--- src/rtl/stream_arb2.sv ---
// stream_arb2: two-input stream arbiter feeding a registered output stage (round robin when STREAM_ARB2_RR_EN is defined, else fixed A priority).
// Latency: one cycle from input handshake to y_valid/y_data.
// Backpressure: y_ready gates both input readies combinationally, so a stalled output holds and restarts with no bubble.
module stream_arb2 #(
    parameter int WIDTH = 8
) (
    input  logic             clk,
    input  logic             rst_n,
    input  logic [WIDTH-1:0] a_data,
    input  logic             a_valid,
    output logic             a_ready,
    input  logic [WIDTH-1:0] b_data,
    input  logic             b_valid,
    output logic             b_ready,
    output logic             sel,
    output logic [WIDTH-1:0] y_data,
    output logic             y_valid,
    input  logic             y_ready,
    output logic             y_src
);

    logic [WIDTH-1:0] y_data_q,  y_data_d;
    logic             y_valid_q, y_valid_d;
    logic             y_src_q,   y_src_d;
    logic             load;
    logic             sel_c;

`ifdef STREAM_ARB2_RR_EN
    logic last_src_q, last_src_d;

    always_comb begin
        sel_c = last_src_q;
        unique case ({a_valid, b_valid})
            2'b11:   sel_c = !last_src_q;
            2'b10:   sel_c = 1'b0;
            2'b01:   sel_c = 1'b1;
            default: sel_c = last_src_q;
        endcase
    end
`else
    always_comb begin
        sel_c = !a_valid && b_valid;
    end
`endif

    // rst_n gates the readies so no producer sees a handshake while the register is held in reset.
    always_comb begin
        load    = !y_valid_q || y_ready;
        a_ready = rst_n && load && a_valid && !sel_c;
        b_ready = rst_n && load && b_valid &&  sel_c;
    end

    always_comb begin
        y_data_d  = y_data_q;
        y_valid_d = y_valid_q;
        y_src_d   = y_src_q;
`ifdef STREAM_ARB2_RR_EN
        last_src_d = last_src_q;
`endif
        if (load) begin
            if (a_ready) begin
                y_data_d  = a_data;
                y_valid_d = 1'b1;
                y_src_d   = 1'b0;
`ifdef STREAM_ARB2_RR_EN
                last_src_d = 1'b0;
`endif
            end else if (b_ready) begin
                y_data_d  = b_data;
                y_valid_d = 1'b1;
                y_src_d   = 1'b1;
`ifdef STREAM_ARB2_RR_EN
                last_src_d = 1'b1;
`endif
            end else begin
                y_valid_d = 1'b0;
            end
        end
    end

    always_ff @(posedge clk or negedge rst_n) begin
        if (!rst_n) begin
            y_data_q  <= '0;
            y_valid_q <= 1'b0;
            y_src_q   <= 1'b0;
        end else begin
            y_data_q  <= y_data_d;
            y_valid_q <= y_valid_d;
            y_src_q   <= y_src_d;
        end
    end

`ifdef STREAM_ARB2_RR_EN
    // Reset to B so that A wins the first contention.
    always_ff @(posedge clk or negedge rst_n) begin
        if (!rst_n) begin
            last_src_q <= 1'b1;
        end else begin
            last_src_q <= last_src_d;
        end
    end
`endif

    assign sel     = sel_c;
    assign y_data  = y_data_q;
    assign y_valid = y_valid_q;
    assign y_src   = y_src_q;

endmodule
--- config.mk ---
export PLATFORM = asap7
export DESIGN_NAME = stream_arb2
export DESIGN_NICKNAME = d
export VERILOG_FILES = /design/src/rtl/stream_arb2.sv
export SDC_FILE = /design/constraint.sdc
export NUM_CORES = 1
export LEC_CHECK = 0
export ABC_AREA = 1
export ABC_CLOCK_PERIOD_IN_PS = 310
export BUFFER_PORTS_ARGS = -buffer_cell BUFx2_ASAP7_75t_R
export CELL_PAD_IN_SITES_DETAIL_PLACEMENT = 1
export CELL_PAD_IN_SITES_GLOBAL_PLACEMENT = 1
export CORE_MARGIN = 0.75
export CORE_UTILIZATION = 35
export CORNER = TC
export DETAILED_ROUTE_END_ITERATION = 16
export GPL_TIMING_DRIVEN = 0
export PLACE_DENSITY_LB_ADDON = 0.1
export SLEW_MARGIN = 20
export SYNTH_ARGS = -nofsm -noshare
export SYNTH_HDL_FRONTEND = slang
export SYNTH_SLANG_ARGS = --single-unit
--- constraint.sdc ---
# times in ps, capacitances in fF
create_clock -name clk -period 310 [get_ports clk]
set_clock_uncertainty 20 [all_clocks]
set_input_delay 15.5 -clock clk [delete_from_list [all_inputs] [get_ports clk]]
set_output_delay 15.5 -clock clk [all_outputs]
set_load 2 [all_outputs]
==> impl_metrics.yaml, run 1 <==
run_status:
  status: "finished, final reports clean"
synth:
  ys_seq_area_share_pct: 37.41
  yosys-top-cells-area: "DFFASRHQNx1 (37%), OAI21x1 (21%), NAND2x1 (15%), INVx1 (13%), AND2x2 (6.9%)"
  syn_area_sq_um: 10.13
  avgSynthCellArea_sq_um: 0.1114
  synthDistinctLibCells: 11
  yosysWarnings: 1
  synth_area_leader_cell: "DFFASRHQNx1"
  ys_ff_latch: 10
  netlist_instances: 91
  netlist.area_leader.share_pct: 37.41
sta:
  rsz0062_at_grt: "no"
  tightestPinTransition_ps: 121.9
  hold_violations: 0
  maxSlewHeadroom_pct: 61.92
  period_share_pct: 92.15
  timing.fmax_ghz: 3.501
  fin_crit_ps: 285.7
  fin_setup_tns_ps: 0
  setup_viol: 0
  final_max_slew_viol_count: 0
placed_design:
  routabilityCongestion: 0.4759
  placed_cells: 171
  hpwl_microns: 171.6
  placement.io_buffers: 33
floorplan:
  io_pins: 34
  chipHeight_microns: 6.880
  initial_utilization_pct: 36.95
  rows: 19
  design.core.area_sq_um: 27.43
  die_w_microns: 6.880
  dieArea_sq_um: 47.33
routing:
  drt-pass1-iter-count: 2
  wl_per_cell_microns: 1.226
  wl_microns: 239
  via_per_inst: 4.687
  drc: 0
  vias: 914
  drtIter0Drc: 10
  ant_nets: 0
critical_path:
  cp_data_arrival_time_ps: 250
  setup.worst_path.end_class: "primary output"
  crit_path_start_kind: "flop"
  crit_start: "y_valid"
  crit_fanout: 10
  required_ps: 275
  cpMaxStageDelayCell: "DFFASRHQNx1"
  slowest_delay_ps: 66
  crit_chain: "OAI21x1 -> NOR2x2 -> BUFx2"
  r2r_slack_ps: 29
  reg2reg_depth: 5
  r2r-start: "y_valid"
  critical_path.endpoint: "a_ready"
  critPathKind: "reg -> out"
  timing.rr.end: "y_data[2]"
cts:
  worstSkewPairLatency_ps: 40
  cts_tree: "built"
  cts_setup_buffers: 0
  clockBufferDepth: 2
  clkTransAtPathRegs_ps: 20
  cts_buffers: 3
  cts_sinks: 10
  ctsHoldBuffers: 20
  cts_max_level: 1
  cts_resized: 0
  clock-root-buffer: "BUFx2"
global_route:
  grtUsageTotal_pct: 6.961
  overflow: 0
  grt_pass1_vias: 1073
  grt_pass1_wl_microns: 431
  grt_max_degree: 11
layout:
  syn_to_final_growth_pct: 56.84
  insertedDiodeCount: 0
  final_nets: 179
  layout-drive-gt1-share_pct: 42.68
  fin_cells: 195
run:
  cap_violations: 0
power:
  ir_drop_uv: 3830
  power_density_nw_per_um2: 8394
  total_leakage_power_nw: 10.57
min_path:
  hold_class: "in -> reg"
[critical path: cells and delay by family (launching register included)]
| kind | cells | cell delay (ps) |
|---|---|---|
| simple gates | 1 | 44 |
| flops | 1 | 66 |
| compound gates | 1 | 65 |
| buf+inv | 1 | 34 |
[flip-flops by register name, indices dropped and copies added (netlist names)]
register,flops
y_src,1
y_valid,1
y_data,8
[power breakdown]
group | total (mW) | switching [mW] | internal (mW)
logic | 0.0569 | 0.0314 | 0.0255
clock network | 0.0343 | 0.0137 | 0.0206
registers | 0.0422 | 0.00217 | 0.0400
[how the worst min path moves through the flow]
stage	start	endpoint	depth (start not counted)
2_1_floorplan	rst_n	y_data[0]	0
3_3_place_gp	rst_n	y_data[3]	1
3_5_place_dp	rst_n	y_data[3]	1
4_1_cts	y_ready	y_valid	4
5_1_grt	y_ready	y_valid	4
6_report	y_ready	y_valid	4
[metal layers]
metal | global-route usage, % | up-vias | wire, microns
M7 | 0 | - | 0
M6 | 0 | 0 | 0
M5 | 2.857 | 0 | 9
M4 | 2.504 | 23 | 15
M3 | 14.62 | 46 | 117
M2 | 13.96 | 461 | 96
M1 | - | 384 | -
[synthesized netlist by cell type]
library cell,count
AO21x1,2
NOR2x2,1
INVx1,30
NAND2x1,17
NOR2x1,1
INVx2,1
OAI21x1,18
DFFASRHQNx1,10
AOI21x1,2
TIEHIx1,1
AND2x2,8
[logic make-up after synthesis]
kind of cell / synth area share [%]
compound gates: 24.75
flops: 37.41
buf+inv: 13.53
other cells: 0.4317
simple gates: 23.88
[cells in the final DEF, fill, tap and decap left out]
master        n
AND2x2        8
AO21x1        2
AOI21x1       2
BUFx2        56
BUFx8         1
DFFASRHQNx1  10
INVx1        30
INVx2         1
NAND2x1      17
NOR2x1        1
NOR2x2        1
OAI21x1      18
TIEHIx1      10
[per-stage QoR]
stage	total power, mW	instance area [sq um]	hold slack, ps	setup slack, ps	utilization, %
final	0.1334	15.89	1.781	24.33	57.95
after global routing	0.1403	15.89	2.215	10.45	57.95
after floorplan	0.07509	10.53	-25.66	68.65	-
after detailed placement	0.09177	14.04	1.488	42.14	51.20
after global placement	0.09109	14.04	1.204	42.51	51.20
after CTS	0.1346	15.89	0.2792	23.02	57.95
[cell type report]
type                       instances  area [sq um]
timing repair buffer              53         3.864
tap                               38         1.108
multi-input combinational         49         4.928
sequential                        10         3.791
inverter                          31         1.371
clock buffer                       4        0.3937
tie                               10        0.4374
fill                             245         11.53
No activity file was read; power rests on OpenSTA's default activity.
==> run 2: changes to the inputs <==
- ABC_CLOCK_PERIOD_IN_PS: 310 -> 360
- CORE_UTILIZATION: 35 -> 37
- clock period: 310 -> 360 ps (I/O delays scaled with it)
==> run 2 against run 1 <==
Design area did not move. Hold slack gained 3.2 ps. First-iteration DRC count shrank 90%. Largest cell class unchanged. Via count down 1.8%. Highest routed layer unchanged.
==> impl_metrics.yaml, run 2 (same netlist as run 1, synthesis figures left out) <==
placed_design:
  routabilityCongestion: 0.4790
  post-place-ws_ps: 88.63
  placed_cells: 171
  hpwl_microns: 162.2
  placement.io_buffers: 33
layout:
  syn_to_final_growth_pct: 56.84
  layout_commonest_cell: "BUFx2"
  largest_reg_flops: 8
  layout_common_cells: "BUFx2 (56), INVx1 (30), OAI21x1 (18)"
  fillers: 250
  fin_cells: 195
  final_nets: 179
  insertedDiodeCount: 0
  layout-drive-gt1-share_pct: 42.68
critical_path:
  cpMaxStageDelayCell: "DFFASRHQNx1"
  r2r-start: "y_valid"
  setup.worst_path.end_class: "primary output"
  crit_fanout: 10
  critical_path.endpoint: "a_ready"
  crit_start: "y_valid"
  cp_data_arrival_time_ps: 246
  critPathKind: "reg -> out"
  timing.rr.end: "y_data[5]"
  crit_path_start_kind: "flop"
  reg2reg_depth: 5
  slowest_delay_ps: 66
  crit_chain: "OAI21x1 -> NOR2x2 -> BUFx2"
  cp_top_family: "flip-flops"
  required_ps: 322
  r2r_slack_ps: 82
  crit_buf_inv: 1
  cp.depth: 3
floorplan:
  die_w_microns: 6.733
  rows: 19
  initial_utilization_pct: 38.10
  io_pins: 34
  design.core.area_sq_um: 26.59
  chipHeight_microns: 6.733
  dieArea_sq_um: 45.33
sta:
  tightestPinTransition_ps: 115.9
  fin_crit_ps: 284.1
  holdWs_ps: 5.013
  maxSlewHeadroom_pct: 63.77
  setup_viol: 0
  period_share_pct: 78.93
  final_max_slew_viol_count: 0
  final.setup.worst_slack_ps: 75.86
  timing.fmax_ghz: 3.519
  fin_setup_tns_ps: 0
  rsz0062_at_grt: "no"
  hold_violations: 0
routing:
  ant_nets: 0
  wl_m4_microns: 16
  wl_per_cell_microns: 1.169
  vias: 898
  wl_m2_microns: 80
  drt-pass1-iter-count: 3
  drtIter0Drc: 1
  drc: 0
  via_per_inst: 4.605
  wl_microns: 228
  wl_m3_microns: 115
  top_layer: "M5"
cts:
  cts_resized: 0
  ctsHoldBuffers: 20
  cts_tree: "built"
  clkTransAtPathRegs_ps: 22
  cts_buffers: 3
  clock-root-buffer: "BUFx2"
  clockBufferDepth: 2
  cts_max_level: 1
  worstSkewPairLatency_ps: 40
  cts_sinks: 10
  cts_setup_buffers: 0
run:
  cap_violations: 0
power:
  power_density_nw_per_um2: 7249
  total_leakage_power_nw: 10.57
  ir_drop_uv: 2703
  finalPower_mw: 0.1152
run_status:
  status: "finished, final reports clean"
min_path:
  hold_class: "in -> reg"
global_route:
  grt_pass1_wl_microns: 393
  grt_pass1_vias: 1011
  grt_max_degree: 11
  overflow: 0
  grtUsageTotal_pct: 7.311
## run 2: cell counts in the layout (fill, tap and decap cells not counted)
No cell type changed its count.
## run 2: layer usage
| metal | GRT usage [%] | vias up |
|---|---|---|
| M1 | - | 384 |
| M2 | 13.89 | 451 |
| M3 | 15.60 | 42 |
| M4 | 2.348 | 21 |
| M5 | 3.854 | 0 |
| M6 | 0 | 0 |
| M7 | 0 | - |
## run 2: stage by stage
stage | area [sq um] | utilization [%]
floorplan | 10.53 | -
global placement | 14.04 | 52.80
detailed placement | 14.04 | 52.80
CTS | 15.89 | 59.76
global route | 15.89 | 59.76
finish | 15.89 | 59.76
## run 2: worst reg2reg max path, stage by stage, from the launching register on
cell and delay, ps:
DFFASRHQNx1 66, OAI21x1 63, AOI21x1 62, NAND2x1 29, OAI21x1 12, BUFx2 20
## run 2: area by class of cell
class                   count  area, sq um  area share [%]
well taps                  38        1.108           6.972
multi-input cells          49        4.928           31.01
repair buffers             53        3.864           24.31
inverters                  31        1.371           8.624
flip-flops and latches     10        3.791           23.85
clock buffers               4       0.3937           2.477
tie cells                  10       0.4374           2.752
## run 2: report_power, final
group	total (mW)	switching [mW]	leakage [nW]	internal (mW)
sequential	0.0364	0.00196	1.72	0.0344
combinational	0.0488	0.0268	8.40	0.0220
clock	0.0300	0.0123	0.443	0.0178
## run 2: worst min-delay path by stage
stage / from / to / slack, ps / cells after the start
3_3_place_gp: rst_n / y_data[2] / 4 / 1
4_1_cts: y_ready / y_valid / 4 / 4
3_5_place_dp: rst_n / y_data[2] / 4 / 1
6_report: y_ready / y_valid / 5 / 4
2_1_floorplan: rst_n / y_data[0] / -23 / 0
5_1_grt: y_ready / y_valid / 3 / 4
==> run 3: changes to the inputs <==
- ABC_AREA: 1 -> 0
- ABC_CLOCK_PERIOD_IN_PS: 360 -> 270
- CORE_UTILIZATION: 37 -> 33
- clock period: 360 -> 270 ps (I/O delays scaled with it)
==> run 3 against run 2 <==
Design area is 20% lower. Utilization is 6.6 points lower. Power is 20% higher. Die area is 8.2% lower. First-iteration DRC count grew to 17 times the previous value. Sequential power is 41% higher. Combinational power is 3% lower. Largest cell class is now registers. Final cell count is 25% lower.
==> impl_metrics.yaml, run 3 <==
synth:
  synthMostInstantiatedCell: "INVx1"
  synthDistinctLibCells: 16
  netlist_instances: 59
  yosys-top-cells-area: "DFFASRHQNx1 (47%), OA211x2 (12%), OR4x2 (10%), OR3x1 (8.6%), INVx1 (6.5%)"
  ys_seq_area_share_pct: 46.85
  synth_area_leader_cell: "DFFASRHQNx1"
  ys.flop_type: "DFFASRHQNx1"
  ys_ff_latch: 10
  yosysWarnings: 1
  synthArstFlopShare_pct: 100.0
  avgSynthCellArea_sq_um: 0.1372
  netlist.area_leader.share_pct: 46.85
  synthTopCellsByCount: "INVx1 (12), DFFASRHQNx1 (10), OA211x2 (8), OR3x1 (8), OR4x2 (7)"
  syn_area_sq_um: 8.092
routing:
  wl_m4_microns: 16
  wl_m3_microns: 102
  drtIter0Drc: 17
  ant_nets: 0
  drc: 0
  wl_m2_microns: 77
  vias: 772
  top_layer: "M5"
  via_per_inst: 5.288
  drt-pass1-iter-count: 3
  wl_microns: 212
  wl_per_cell_microns: 1.452
layout:
  largest_reg_flops: 8
  design_area_sq_um: 12.70
  seqCellArea_sq_um: 3.791
  layout-drive-gt1-share_pct: 59.09
  syn_to_final_growth_pct: 56.94
  insertedDiodeCount: 0
  fillers: 194
  layout_common_cells: "BUFx2 (41), INVx1 (12), DFFASRHQNx1 (10), TIEHIx1 (10)"
  multi_input_comb_area_sq_um: 3.412
  layout_commonest_cell: "BUFx2"
  fin_util_pct: 53.17
  fin_cells: 146
  final_nets: 132
global_route:
  grt_pass1_wl_microns: 357
  overflow: 0
  grt_max_degree: 11
  grtUsageTotal_pct: 7.036
  grt_pass1_vias: 857
floorplan:
  die_w_microns: 6.451
  io_pins: 34
  design.core.area_sq_um: 23.88
  chipHeight_microns: 6.451
  initial_utilization_pct: 33.88
  dieArea_sq_um: 41.62
  rows: 18
power:
  total_leakage_power_nw: 8.666
  power_density_nw_per_um2: 10900
  ir_drop_uv: 3852
sta:
  hold_violations: 0
  maxSlewHeadroom_pct: 77.94
  period_share_pct: 85.26
  holdWs_ps: 1.051
  final_max_slew_viol_count: 0
  rsz0062_at_grt: "no"
  timing.fmax_ghz: 4.344
  tightestPinTransition_ps: 70.58
  setup_viol: 0
  fin_setup_tns_ps: 0
  fin_crit_ps: 230.2
placed_design:
  placed_cells: 137
  hpwl_microns: 153.2
  placed_cell_area_sq_um: 11.94
  placement.io_buffers: 33
  routabilityCongestion: 0.4721
critical_path:
  crit_fanout: 10
  r2r-start: "y_valid"
  reg2reg_depth: 4
  crit_path_start_kind: "flop"
  required_ps: 288
  critPathKind: "reg -> reg"
  r2r_slack_ps: 40
  cp_data_arrival_time_ps: 248
  crit_start: "y_valid"
  setup.worst_path.end_class: "flop"
cts:
  clockBufferDepth: 2
  worstSkewPairLatency_ps: 41
  clkTransAtPathRegs_ps: 22
  clock-root-buffer: "BUFx2"
  cts_max_level: 1
  cts_buffers: 3
  cts_resized: 0
  cts_setup_buffers: 0
  cts_sinks: 10
  cts_tree: "built"
run:
  cap_violations: 0
run_status:
  status: "finished, final reports clean"
min_path:
  hold_class: "in -> async"
run 3: changes by cell type after synthesis, moves of 2 or more:
cell,previous run,this run
AND2x2,8,2
INVx1,30,12
OAI21x1,18,1
OR4x2,0,7
OR3x1,0,8
OA21x2,0,3
AOI21x1,2,0
NAND2x1,17,0
OA211x2,0,8
run 3: kinds of logic after synthesis:
kind of cell | count (synthesis) | synth area share, %
AOI/OAI and AO/OA | 13 | 17.84
buffers and inverters | 15 | 10.45
DFF | 10 | 46.85
other | 1 | 0.5405
and+or+nand+nor | 20 | 24.32
run 3: metal layers:
metal / vias up / GRT usage [%]
M1: 298 / -
M4: 25 / 2.749
M7: - / 0
M6: 0 / 0
M2: 403 / 13.85
M3: 46 / 13.53
M5: 0 / 4.651
run 3: worst paths after layout:
path                              to
setup / recovery           y_data[5]
setup reg to reg           y_data[5]
hold / removal                 y_src
hold reg to reg                y_src
min in group clk           y_data[4]
max in group asynchronous  y_data[1]
run 3: report_power, final:
part	total, mW	switching (mW)	internal [mW]
registers	0.0513	0.00276	0.0485
clock network	0.0401	0.0164	0.0237
logic	0.0471	0.0230	0.0241
total	0.138	0.0422	0.0962
run 3: stage by stage:
stage | power, mW | worst slack (ps)
4_1_cts | 0.1396 | 39.31
6_report | 0.1384 | 39.81
5_1_grt | 0.1447 | 31.31
2_1_floorplan | 0.08016 | 54.65
3_5_place_dp | 0.09845 | 39.83
3_3_place_gp | 0.09825 | 40.78
run 3: timing repair:
| item | 4_1_cts | 5_1_grt |
|---|---|---|
| setup endpoints to repair | 0 | 0 |
| hold endpoints to repair | 11 | 0 |
| hold buffers | 5 | 0 |
run 3: cell type report:
cell class,instances,area share (%)
sequential,10,29.85
multi-input combinational,33,26.87
timing repair buffer,38,21.81
tap,36,8.266
inverter,13,4.592
tie,10,3.444
clock buffer,4,3.100
buffer,2,2.067
run 3: critical path, cell delays in order, from the launching register on:
cell         delay [ps]
DFFASRHQNx1          69
OAI21x1              32
BUFx6f               32
OR4x1                37
OA211x2              35
